`src/rtl/mem_access_unit.sv`:
```
// Data-memory access unit: runs one load/store per accept over a valid/ready
// request channel and a valid response channel, stalling upstream meanwhile.
module mem_access_unit #(
  parameter int unsigned TIMEOUT_CYCLES = 255,
  parameter int unsigned CNT_W          = 8
) (
  input  logic        clk,
  input  logic        rst_n,
  input  logic        req_valid_in,
  input  logic        is_store_in,
  input  logic [31:0] addr_in,
  input  logic [31:0] wdata_in,
  input  logic [3:0]  rd_in,
  output logic        dmem_req_valid,
  input  logic        dmem_req_ready,
  output logic        dmem_we,
  output logic [31:0] dmem_addr,
  output logic [31:0] dmem_wdata,
  input  logic        dmem_rsp_valid,
  input  logic [31:0] dmem_rdata,
  output logic        sel_stall,
  output logic        wb_valid,
  output logic [3:0]  wb_rd,
  output logic [31:0] wb_data,
  output logic        align_fault,
  output logic        timeout_fault
);

  typedef enum logic [1:0] {IDLE, REQ, RESP} state_e;

  state_e             state_q, state_d;
  logic [CNT_W-1:0]   cnt_q, cnt_d, cnt_inc;
  logic [29:0]        addr_q, addr_d;
  logic [31:0]        wdata_q, wdata_d;
  logic               we_q, we_d;
  logic [3:0]         rd_q, rd_d;
  logic               wb_valid_q, wb_valid_d;
  logic [3:0]         wb_rd_q, wb_rd_d;
  logic [31:0]        wb_data_q, wb_data_d;
  logic               align_q, align_d;
  logic               tmo_q, tmo_d;
  logic               accept;
  logic               expired;

  // Saturating count; compare with >= so a handshake that wins at the limit
  // still leaves the access bounded in RESP.
  always_comb begin
    cnt_inc = (cnt_q == '1) ? cnt_q : cnt_q + CNT_W'(1);
    expired = (cnt_inc >= CNT_W'(TIMEOUT_CYCLES));
  end

  always_comb begin
    state_d    = state_q;
    cnt_d      = cnt_q;
    addr_d     = addr_q;
    wdata_d    = wdata_q;
    we_d       = we_q;
    rd_d       = rd_q;
    wb_valid_d = 1'b0;
    wb_rd_d    = wb_rd_q;
    wb_data_d  = wb_data_q;
    align_d    = 1'b0;
    tmo_d      = 1'b0;
    accept     = 1'b0;
    case (state_q)
      IDLE: begin
        if (req_valid_in) begin
          if (addr_in[1:0] == 2'b00) begin
            accept  = 1'b1;
            addr_d  = addr_in[31:2];
            wdata_d = wdata_in;
            we_d    = is_store_in;
            rd_d    = rd_in;
            cnt_d   = '0;
            state_d = REQ;
          end else begin
            align_d = 1'b1;
          end
        end
      end
      REQ: begin
        cnt_d = cnt_inc;
        if (dmem_req_ready) begin
          state_d = RESP;
        end else if (expired) begin
          state_d = IDLE;
          tmo_d   = 1'b1;
        end
      end
      RESP: begin
        cnt_d = cnt_inc;
        if (dmem_rsp_valid) begin
          state_d = IDLE;
          if (!we_q) begin
            wb_valid_d = 1'b1;
            wb_rd_d    = rd_q;
            wb_data_d  = dmem_rdata;
          end
        end else if (expired) begin
          state_d = IDLE;
          tmo_d   = 1'b1;
        end
      end
      default: state_d = IDLE;
    endcase
  end

  always_ff @(posedge clk or negedge rst_n) begin
    if (!rst_n) begin
      state_q    <= IDLE;
      cnt_q      <= '0;
      addr_q     <= '0;
      wdata_q    <= '0;
      we_q       <= 1'b0;
      rd_q       <= '0;
      wb_valid_q <= 1'b0;
      wb_rd_q    <= '0;
      wb_data_q  <= '0;
      align_q    <= 1'b0;
      tmo_q      <= 1'b0;
    end else begin
      state_q    <= state_d;
      cnt_q      <= cnt_d;
      addr_q     <= addr_d;
      wdata_q    <= wdata_d;
      we_q       <= we_d;
      rd_q       <= rd_d;
      wb_valid_q <= wb_valid_d;
      wb_rd_q    <= wb_rd_d;
      wb_data_q  <= wb_data_d;
      align_q    <= align_d;
      tmo_q      <= tmo_d;
    end
  end

  assign dmem_req_valid = (state_q == REQ);
  assign dmem_we        = we_q;
  assign dmem_addr      = {addr_q, 2'b00};
  assign dmem_wdata     = wdata_q;
  assign sel_stall      = accept | (state_q != IDLE);
  assign wb_valid       = wb_valid_q;
  assign wb_rd          = wb_rd_q;
  assign wb_data        = wb_data_q;
  assign align_fault    = align_q;
  assign timeout_fault  = tmo_q;

endmodule

```
`config.mk`:
```
export PLATFORM = ihp-sg13g2
export DESIGN_NAME = mem_access_unit
export DESIGN_NICKNAME = d
export VERILOG_FILES = /design/src/rtl/mem_access_unit.sv
export SDC_FILE = /design/constraint.sdc
export NUM_CORES = 1
export LEC_CHECK = 0
export BUFFER_PORTS_ARGS = -buffer_cell sg13g2_buf_2
export CORE_MARGIN = 30
export CORE_UTILIZATION = 39
export DETAILED_ROUTE_END_ITERATION = 7
export PLACE_DENSITY = 0.75
export SLEW_MARGIN = 20
export SYNTH_ARGS = -nofsm -noshare
export SYNTH_HDL_FRONTEND = slang
export SYNTH_SLANG_ARGS = --single-unit
```
`constraint.sdc`:
```
create_clock -name clk -period 1.3 [get_ports clk]
set_input_delay 0.26 -clock clk [delete_from_list [all_inputs] [get_ports clk]]
set_output_delay 0.26 -clock clk [all_outputs]
set_load 0.1 [all_outputs]
```
==> summary.txt, run 1 <==
Global route
  • Largest net degree at the start of global routing: 17
  • First-pass GRT wire length: 29.6 mm
  • Tot GR Track Use: 6.41%
  • Via count of the first global-routing pass: 3720
  • Initial antenna violation count: 0
  • GR Overflow Total: 0

Critical path
  • Cell at the slowest stage of the critical path: dfrbpq_1
  • Max incr delay on CP: 190 ps
  • Reg2reg start: state_q[1]
  • CP required: 1040 ps
  • Crit-path cells: buf_2, nor2b_2, buf_8
  • Reg2Reg Setup Slack: 130 ps
  • Crit start category: flip-flop
  • CP max FO: 6
  • Setup crit end kind: output pin
  • Reg2reg end: wb_data[28]
  • Worst EP arrival: 950 ps
  • Reg2reg path depth: 6
  • Critical path class: flip-flop to output pin

STA
  • Worst relative slew slack: 88.7%
  • Post-layout min period: 1210 ps
  • Max Slew Vio Count: 0
  • Setup violators final: 0
  • Final Hold Fails: 0
  • Max-fanout violation count: 1
  • Unrepaired setup endpoints after global routing: no
  • Fmax: 829 MHz
  • Clock Skews: 4.94 ps
  • Slew @ Worst Pin: 284 ps
  • Final period util: 92.7%

Detailed routing
  • Antenna-violating nets left: 0
  • # DRC: 0
  • TritonRoute pass-1 iters: 4
  • DRT iter0 DRCs: 121
  • Routed via count: 3294
  • Post-DR wirelength/cell: 35.1 um
  • Detail-routed via count per cell: 5.44
  • Routed WL: 21.2 mm

Yosys
  • Mapped Avg Cell Area: 28.2 sq um
  • Yosys top cell area share: 67.4%
  • Post-synthesis mux area share: 22.4%
  • Top_reg_cell synth: dfrbpq_1
  • Top post-synthesis cells by area: dfrbpq_1 (67%), mux2_1 (20%), mux2_2 (2.1%), buf_8 (1.7%), buf_16 (1.1%)
  • Synth Instances: 299
  • Compound-Gate Fraction of Synth Area: 2.60%
  • #FFs+latches synth: 116
  • Yosys top cell by area: dfrbpq_1
  • Sequential share of the synthesized area: 67.4%
  • Syn. warnings: 1
  • Synth unique cells: 29
  • Count leader, synth: dfrbpq_1
  • Post-synthesis simple-gate area fraction: 3.29%
  • Post-Syn Area: 8430 sq um
  • XOR/XNOR Fraction of Synth Area: 0.344%
  • Synth cell count leaders: dfrbpq_1 (116), mux2_1 (94)
  • Main combinational cell family by area after synthesis: multiplexers

Die
  • TAP cells: 0
  • Rows: 38
  • Total core area: 21000 sq um
  • Die height: 207 um
  • Die W: 207 um
  • Die Area: 42900 sq um
  • Initial Util: 40.1%
  • I/O Pins: 212

Worst hold path
  • Hold Path Depth: 3
  • Hold Path End: align_fault
  • HP Start: req_valid_in
  • Worst min path class: input pin to flip-flop

Clock network
  • Worst-path clk slew: 20 ps
  • CTS max path bufs: 3
  • CTS buffer count: 49
  • Hold buffers post-CTS: 0
  • Sink Count: 116
  • CTS tree: done
  • H-Tree Depth: 5
  • Root buffer cell: buf_8
  • Clk Latency, worst-skew pair: 360 ps

Placement
  • Port buffer count: 209
  • Placer Congestion: 0.609
  • DPL Wire Length: 17.3 mm

Outcome
  • Status: complete, but fails checks
  • Failing checks: fanout limit

Power and ir drop
  • LEAKAGE: 675 nW
  • Power per Cell Area: 1900 nW/um^2
  • Peak supply drop: 14000 uV
  • Pwr Total: 0.0230 W

Finish
  • Post-layout net count: 701
  • Antenna Cells: 0
  • Filler cells: 1044
  • Area delta synth->final: 43.4%
  • Final core area utilization: 57.5%
  • Share of cells above drive strength 1: 48.4%

Job
  • Max-cap viol count: 0
==> cell type report <==
type | count | area (sq um) | area share, %
clock buffer | 49 | 1500 | 12.4
clock inverter | 12 | 65.3 | 0.540
sequential | 116 | 5680 | 47.0
multi-input combinational | 159 | 2410 | 20.0
inverter | 9 | 49.0 | 0.405
tie | 2 | 14.5 | 0.120
timing repair buffer | 258 | 2360 | 19.5
==> worst max-delay path by stage <==
| stage | startpoint | end | slack, ps | cells after the start |
|---|---|---|---|---|
| finish | state_q[0] | dmem_req_valid | 90 | 3 |
| global route | state_q[0] | sel_stall | 40 | 4 |
| CTS | state_q[0] | sel_stall | 0.1 | 4 |
| detailed placement | dmem_rsp_valid | wb_data[28] | -30 | 7 |
| global placement | req_valid_in | dmem_wdata[24] | 10 | 7 |
| floorplan | state_q[1] | dmem_wdata[1] | 90 | 7 |
==> power by group <==
| part | total, W | switching (W) | internal, W |
|---|---|---|---|
| sequential | 0.00783 | 0.000583 | 0.00724 |
| clock | 0.00509 | 0.00142 | 0.00367 |
| combinational | 0.0101 | 0.00706 | 0.00302 |
| total | 0.0230 | 0.00907 | 0.0139 |
==> critical path: cells and delay by family, from the launching register on <==
family	cells	cell delay (ps)
buffers and inverters	2	250
flip-flops	1	190
AND/OR/NAND/NOR	1	150
==> kinds of logic (layout without fill, tap and decap cells) <==
family	Yosys count	after routing
AOI/OAI and AO/OA	22	22
xor gates and xnor gates	2	2
buffers and inverters	23	328
DFF	116	116
muxes	103	103
other	1	2
and+or+nand+nor	32	32
==> cell usage in the layout (no fill, tap or decap), types with 2 or more instances in the layout <==
master / synthesis / final
buf_2: 4 / 224
dfrbpq_1: 116 / 115
mux2_1: 94 / 94
buf_8: 6 / 36
buf_1: 2 / 27
inv_1: 9 / 21
buf_16: 2 / 16
nand2_1: 9 / 9
o21ai_1: 9 / 9
mux2_2: 9 / 9
a21oi_1: 8 / 8
nor2_1: 6 / 6
and2_1: 4 / 4
buf_4: 0 / 4
nor4_1: 3 / 3
nand4_1: 2 / 2
a21o_1: 2 / 2
tielo: 1 / 2
==> per-layer routing <==
metal,part of all wire [%],global-route usage [%],vias to the layer above,wire (um)
Metal1,-,-,1747,-
Metal2,53,15.6,1519,11300
Metal3,46,10.6,28,9760
Metal4,0.75,0,0,160
Metal5,0,0,-,0
==> state kept, by name, indices dropped and copies added, names as in the netlist <==
name	flops
addr_q	30
align_fault	1
dmem_wdata	32
dmem_we	1
wb_data	32
state_q	2
wb_valid	1
timeout_fault	1
rd_q	4
cnt_q	8
wb_rd	4
==> what timing repair did <==
item,4_1_cts,5_1_grt
setup endpoints to repair,8,22
resized for setup,3,4
pin swaps,0,0
setup buffers,0,2
==> through the flow <==
stage	setup TNS (ps)	instance area (sq um)	cells	worst slack (ps)	hold WS [ps]
6_report	0	12100	605	94.4	79.6
2_1_floorplan	0	8440	300	85.9	262
4_1_cts	0	12100	603	0.109	62.2
3_3_place_gp	0	10500	541	12.7	279
5_1_grt	0	12100	605	38.1	57.7
3_5_place_dp	-284	10500	542	-28.4	277
(Power assumes the default switching activity.)
==> run 2: changes to the inputs <==
--- a/config.mk
+++ b/config.mk
@@ -9,7 +9,7 @@
 export CORE_MARGIN = 30
 export CORE_UTILIZATION = 39
 export DETAILED_ROUTE_END_ITERATION = 7
-export PLACE_DENSITY = 0.75
+export PLACE_DENSITY = 0.78
 export SLEW_MARGIN = 20
 export SYNTH_ARGS = -nofsm -noshare
 export SYNTH_HDL_FRONTEND = slang
==> constraint.sdc (replaced) <==
create_clock -name clk -period 1.05 [get_ports clk]
set_input_delay 0.21 -clock clk [delete_from_list [all_inputs] [get_ports clk]]
set_output_delay 0.21 -clock clk [all_outputs]
set_load 0.1 [all_outputs]
==> run 2 against run 1 <==
The flow finishes with violations (fanout limit, setup timing). Highest routed layer unchanged. Hold slack got worse by 44 ps. Combinational power up 40%. Clock-buffer cell count rose by 1. Non-clock buffer count rose by 15. Critical path depth is the same. Sequential cell count unchanged. Register-to-register slack got worse by 150 ps. Final cell count up 2.6%. Setup slack worse by 140 ps. Clock power up 24%. Wire length is 5.4% higher.
==> summary.txt, run 2 (synthesis results as in run 1) <==
Outcome
  • Status: complete, but fails checks (unchanged)
  • Failing checks: fanout limit, setup timing (was fanout limit)

Die
  • I/O Pins: 212 (unchanged)
  • Total core area: 21000 sq um (unchanged)
  • Die W: 207 um (unchanged)
  • TAP cells: 0 (unchanged)
  • Initial Util: 40.1% (unchanged)
  • Rows: 38 (unchanged)
  • Die Area: 42900 sq um (unchanged)
  • Die height: 207 um (unchanged)

Detailed routing
  • Antenna-violating nets left: 0 (unchanged)
  • Metal2 WL: 11.9 mm (was 11.3 mm)
  • Detail-routed via count per cell: 5.48 (was 5.44)
  • Metal3 routed WL: 10.3 mm (was 9.76 mm)
  • DRT iter0 DRCs: 111 (was 121)
  • DR WL Metal4: 181 um (was 160 um)
  • Routed WL: 22.4 mm (was 21.2 mm)
  • # DRC: 0 (unchanged)
  • Routed via count: 3404 (was 3294)
  • TritonRoute pass-1 iters: 4 (unchanged)
  • Post-DR wirelength/cell: 36.0 um (was 35.1 um)

STA
  • Worst relative slew slack: 89.1% (was 88.7%)
  • Clock Skews: 5.00 ps (was 4.94 ps)
  • Smallest hold slack: 35.6 ps (was 79.6 ps)
  • Final setup margin: -43.1 ps (was 94.4 ps)
  • Final setup TNS: -387 ps (was 0 ps)
  • Final Hold Fails: 0 (unchanged)
  • Max-fanout violation count: 1 (unchanged)
  • Post-layout min period: 1090 ps
  • Max Slew Vio Count: 0 (unchanged)
  • Fmax: 915 MHz
  • Unrepaired setup endpoints after global routing: yes (was no)
  • Slew @ Worst Pin: 272 ps (was 284 ps)
  • Final period util: 104%
  • Setup violators final: 45 (was 0)

Critical path
  • Worst path bufs/invs: 2 (unchanged)
  • Cell at the slowest stage of the critical path: dfrbpq_2 (was dfrbpq_1)
  • Crit start category: flip-flop (unchanged)
  • Max incr delay on CP: 210 ps (was 190 ps)
  • Reg2Reg Setup Slack: -20 ps (was 130 ps)
  • Crit-path cells: buf_8, nor2b_2, buf_8 (was buf_2, nor2b_2, buf_8)
  • CP required: 840 ps (was 1040 ps)
  • Setup crit end kind: output pin (unchanged)
  • CP max FO: 4 (was 6)
  • Critical path class: flip-flop to output pin (unchanged)
  • Top delay family on crit path: flip-flops (was buffers and inverters)
  • Most frequent CP cell: buf_8
  • Worst EP arrival: 880 ps (was 950 ps)

Finish
  • Most common cell after layout, fill and taps aside: buf_2 (unchanged)
  • Most frequent cells in the layout: buf_2 (211), dfrbpq_1 (113), mux2_1 (94) (was buf_2 (224), dfrbpq_1 (115), mux2_1 (94))
  • Filler cells: 976 (was 1044)
  • Antenna Cells: 0 (unchanged)
  • Share of cells above drive strength 1: 50.4% (was 48.4%)
  • Post-layout net count: 716 (was 701)
  • Area delta synth->final: 52.4% (was 43.4%)

Global route
  • Via count of the first global-routing pass: 3787 (was 3720)
  • GR Overflow Total: 0 (unchanged)
  • Tot GR Track Use: 6.76% (was 6.41%)
  • First-pass GRT wire length: 31.1 mm (was 29.6 mm)
  • Initial antenna violation count: 0 (unchanged)
  • Largest net degree at the start of global routing: 17 (unchanged)

Job
  • Max-cap viol count: 0 (unchanged)

Clock network
  • Root buffer cell: buf_8 (unchanged)
  • Clk Latency, worst-skew pair: 360 ps (about the same)
  • CTS max path bufs: 3 (unchanged)
  • CTS tree: done (unchanged)
  • Sink Count: 116 (unchanged)
  • H-Tree Depth: 5 (unchanged)
  • CTS buffer count: 49 (unchanged)
  • Worst-path clk slew: 30 ps (was 20 ps)

Placement
  • Setup WS pre-CTS: -119 ps (was -28.4 ps)
  • DPL Wire Length: 17.6 mm (was 17.3 mm)
  • Port buffer count: 209 (unchanged)
  • Placer Congestion: 0.602 (was 0.609)

Power and ir drop
  • Power per Cell Area: 2340 nW/um^2 (was 1900 nW/um^2)
  • Peak supply drop: 17100 uV (was 14000 uV)
  • LEAKAGE: 652 nW (was 675 nW)

Worst hold path
  • Worst min path class: input pin to flip-flop (unchanged)
run 2: cell types whose count changed in the layout (fill, tap and decap cells not counted), moves of 2 or more:
cell / previous run / this run
buf_4: 4 / 7
buf_1: 27 / 30
nand2_2: 0 / 2
buf_8: 36 / 48
buf_16: 16 / 27
buf_2: 224 / 211
dfrbpq_2: 1 / 3
nand2_1: 9 / 7
dfrbpq_1: 115 / 113
run 2: path summary, 6_finish.rpt:
check | from | endpoint | depth (start not counted)
min reg2reg | cnt_q[5] | cnt_q[5] | 2
max reg2reg | state_q[1] | wb_rd[2] | 6
max | state_q[0] | dmem_req_valid | 3
min | req_valid_in | align_fault | 3
min in group asynchronous | rst_n | addr_q[23] | 2
max in group asynchronous | rst_n | dmem_wdata[11] | 3
run 2: tightest hold or removal path: stages:
cell,delay [ps]
buf_2,60
inv_1,30
nor4_1,50
run 2: timing repair:
item,in CTS,in global routing
gates resized for setup,9,22
setup buffers,5,9
pin swaps,5,5
endpoints found under the setup margin,24,96
hold buffers,0,0
run 2: area by class of cell:
class / count / area (sq um) / area share [%]
Tie cell: 2 / 14.5 / 0.113
Timing Repair Buffer: 273 / 3080 / 24.0
Multi-Input combinational cell: 159 / 2440 / 19.0
Sequential cell: 116 / 5690 / 44.3
Clock inverter: 12 / 65.3 / 0.508
Clock buffer: 50 / 1510 / 11.8
Inverter: 9 / 49.0 / 0.381
run 2: per-stage QoR:
| stage | cell area, sq um | std cells | total power (W) | utilization (%) |
|---|---|---|---|---|
| floorplan | 8470 | 300 | 0.0200 | - |
| global placement | 10900 | 545 | 0.0227 | 51.7 |
| detailed placement | 10900 | 545 | 0.0229 | 51.7 |
| CTS | 12500 | 612 | 0.0295 | 59.6 |
| global route | 12800 | 621 | 0.0311 | 61.1 |
| finish | 12800 | 621 | 0.0301 | 61.1 |
run 2: per-layer routing:
metal   up-vias  global-route usage [%]  share of wire (%)
Metal2     1580                    16.2                 53
Metal5        -                       0                  0
Metal1     1786                       -                  -
Metal4        0                       0               0.81
Metal3       38                    11.3                 46
run 2: power by group:
part           internal [W]  switching, W  total [W]
clock               0.00455       0.00176    0.00631
combinational       0.00503       0.00904     0.0141
sequential          0.00898      0.000755    0.00973
==> run 3: changes to the inputs <==
--- a/config.mk
+++ b/config.mk
@@ -7,10 +7,9 @@
 export LEC_CHECK = 0
 export BUFFER_PORTS_ARGS = -buffer_cell sg13g2_buf_2
 export CORE_MARGIN = 30
-export CORE_UTILIZATION = 39
+export CORE_UTILIZATION = 44
 export DETAILED_ROUTE_END_ITERATION = 7
-export PLACE_DENSITY = 0.78
-export SLEW_MARGIN = 20
+export PLACE_DENSITY = 0.86
 export SYNTH_ARGS = -nofsm -noshare
 export SYNTH_HDL_FRONTEND = slang
 export SYNTH_SLANG_ARGS = --single-unit
==> run 3 against run 2 <==
The run still ends with fanout limit, setup timing unresolved. Critical path depth grew 5. Hold slack improved by 10 ps. Clock power down 41%. Final cell count grew 17%. Critical path type is now flip-flop to flip-flop. Largest cell class is now non-clock buffers.
==> summary.txt, run 3 (synthesis results as in run 1) <==
Power and ir drop
  • Peak supply drop: 20600 uV (was 17100 uV)
  • Comb pwr share: 54.5% (was 46.7%)
  • Power per Cell Area: 2040 nW/um^2 (was 2340 nW/um^2)
  • Pint: 0.0187 W (was 0.0186 W)
  • Switch share: 39.4% (was 38.4%)
  • Clock share of power: 12.2% (was 21.0%)
  • Sequential share of power: 33.3% (was 32.3%)
  • LEAKAGE: 454 nW (was 652 nW)
  • Switch Pwr: 0.0121 W (was 0.0116 W)

Clock network
  • CTS max path bufs: 3 (unchanged)
  • Root buffer cell: buf_4 (was buf_8)
  • Sink Count: 116 (unchanged)
  • Clk Latency, worst-skew pair: 440 ps (was 360 ps)
  • CTS tree: done (unchanged)
  • CTS buffer count: 49 (unchanged)
  • Worst-path clk slew: 40 ps (was 30 ps)
  • H-Tree Depth: 5 (unchanged)

STA
  • Setup violators final: 77 (was 45)
  • Unrepaired setup endpoints after global routing: yes (unchanged)
  • Max Slew Vio Count: 0 (unchanged)
  • Clock Skews: 15.8 ps (was 5.00 ps)
  • Slew @ Worst Pin: 245 ps (was 272 ps)
  • Worst relative slew slack: 90.2% (was 89.1%)
  • Final period util: 116% (was 104%)
  • Post-layout min period: 1210 ps (was 1090 ps)
  • Smallest hold slack: 45.8 ps (was 35.6 ps)
  • Final setup margin: -165 ps (was -43.1 ps)
  • Fmax: 823 MHz (was 915 MHz)
  • Max-fanout violation count: 1 (unchanged)
  • Final Hold Fails: 0 (unchanged)

Die
  • Total core area: 18700 sq um (was 21000 sq um)
  • Rows: 36 (was 38)
  • Die Area: 39400 sq um (was 42900 sq um)
  • Die W: 198 um (was 207 um)
  • I/O Pins: 212 (unchanged)
  • TAP cells: 0 (unchanged)
  • Initial Util: 45.0% (was 40.1%)
  • Die height: 198 um (was 207 um)

Critical path
  • Reg2reg path depth: 8 (was 6)
  • Crit-path cells: buf_1, xor2_1, a21oi_2, nor2_2, buf_8, buf_16, buf_1, mux2_1 (was buf_8, nor2b_2, buf_8)
  • Max incr delay on CP: 220 ps (was 210 ps)
  • CP max FO: 6 (was 4)
  • Critical path class: flip-flop to flip-flop (was flip-flop to output pin)
  • Cell at the slowest stage of the critical path: dfrbpq_2 (unchanged)
  • Crit start category: flip-flop (unchanged)
  • Setup crit end kind: flip-flop (was output pin)
  • CP required: 1360 ps (was 840 ps)
  • Worst EP arrival: 1530 ps (was 880 ps)
  • Most frequent CP cell: buf_1 (was buf_8)

Global route
  • Tot GR Track Use: 9.21% (was 6.76%)
  • Largest net degree at the start of global routing: 17 (unchanged)
  • GR Overflow Total: 0 (unchanged)
  • Initial antenna violation count: 0 (unchanged)
  • Via count of the first global-routing pass: 4420 (was 3787)
  • First-pass GRT wire length: 39.0 mm (was 31.1 mm)

Placement
  • DPL Wire Length: 17.7 mm (was 17.6 mm)
  • Port buffer count: 209 (unchanged)
  • Placer Congestion: 0.604 (was 0.602)
  • Cell count after placement: 555 (was 545)
  • Setup WS pre-CTS: -114 ps (was -119 ps)

Finish
  • Post-layout net count: 822 (was 716)
  • Most frequent cells in the layout: buf_8 (132), buf_2 (124), dfrbpq_1 (105) (was buf_2 (211), dfrbpq_1 (113), mux2_1 (94))
  • Final core area utilization: 80.5% (was 61.1%)
  • Area delta synth->final: 79.0% (was 52.4%)
  • Non-Filler Instances: 727 (was 621)
  • Most common cell after layout, fill and taps aside: buf_8 (was buf_2)
  • Antenna Cells: 0 (unchanged)
  • Share of cells above drive strength 1: 45.3% (was 50.4%)

Outcome
  • Failing checks: fanout limit, setup timing (unchanged)
  • Status: complete, but fails checks (unchanged)

Detailed routing
  • Routed via count: 4189 (was 3404)
  • Post-DR wirelength/cell: 40.2 um (was 36.0 um)
  • Routed WL: 29.2 mm (was 22.4 mm)
  • Metal2 WL: 17.4 mm (was 11.9 mm)
  • DRT iter0 DRCs: 298 (was 111)
  • TritonRoute pass-1 iters: 5 (was 4)
  • DR WL Metal4: 594 um (was 181 um)
  • Detail-routed via count per cell: 5.76 (was 5.48)
  • Metal3 routed WL: 11.2 mm (was 10.3 mm)
  • # DRC: 0 (unchanged)
  • Antenna-violating nets left: 0 (unchanged)

Job
  • Max-cap viol count: 0 (unchanged)

Worst hold path
  • Worst min path class: input pin to flip-flop (unchanged)
  • Hold Path Depth: 4 (was 3)
[run 3: path summary, 6_finish.rpt]
check                        startpoint     endpoint  slack, ps
max reg2reg                  state_q[1]    addr_q[6]       -160
max                          state_q[1]    addr_q[6]       -160
min in group asynchronous         rst_n  wb_data[22]         70
min reg2reg                    cnt_q[5]     cnt_q[5]        290
max in group asynchronous         rst_n  wb_data[21]        480
min                        req_valid_in  align_fault         50
[run 3: critical path: cells and delay by family (launching register included)]
family          cells  cell delay (ps)
flops               1              220
mux                 1              170
buf+inv             4              400
simple gates        1              100
compound gates      1               60
xor+xnor            1              160
[run 3: layout make-up]
class / count / area (sq um)
clock inverter: 12 / 65.3
clock buffer: 50 / 864
tie: 2 / 14.5
fill: 516 / 3650
inverter: 9 / 54.4
sequential: 116 / 5700
timing repair buffer: 379 / 5960
multi-input combinational: 159 / 2440
[run 3: power by group through the flow]
stage,sequential [W],combinational (W),clock (W)
4_1_cts,0.00980,0.0148,0.00369
5_1_grt,0.0104,0.0173,0.00400
6_report,0.0103,0.0168,0.00375
2_1_floorplan,0.0160,0.00398,0
3_3_place_gp,0.00967,0.0131,0
3_5_place_dp,0.00974,0.0134,0
[run 3: repair_timing]
item,4_1_cts,5_1_grt
resized for setup,119,112
pin swaps,3,2
setup endpoints to repair,168,208
setup buffers,7,3
hold buffers,100,0
endpoints found under the hold margin,100,0
[run 3: per-stage QoR]
step           cell area [sq um]  TNS [ps]  total power [W]
3_5_place_dp               10900     -6110           0.0231
6_report                   15100     -8180           0.0308
5_1_grt                    15100    -12840           0.0317
3_3_place_gp               10900     -4760           0.0228
4_1_cts                    14100     -5150           0.0283
2_1_floorplan               8470     -4080           0.0200
[run 3: routing by layer]
metal,vias up,global-route usage (%),part of all wire [%]
Metal5,-,0,0.044
Metal4,2,0.203,2.0
Metal3,108,12.9,38
Metal2,2089,25.1,59
Metal1,1990,-,-
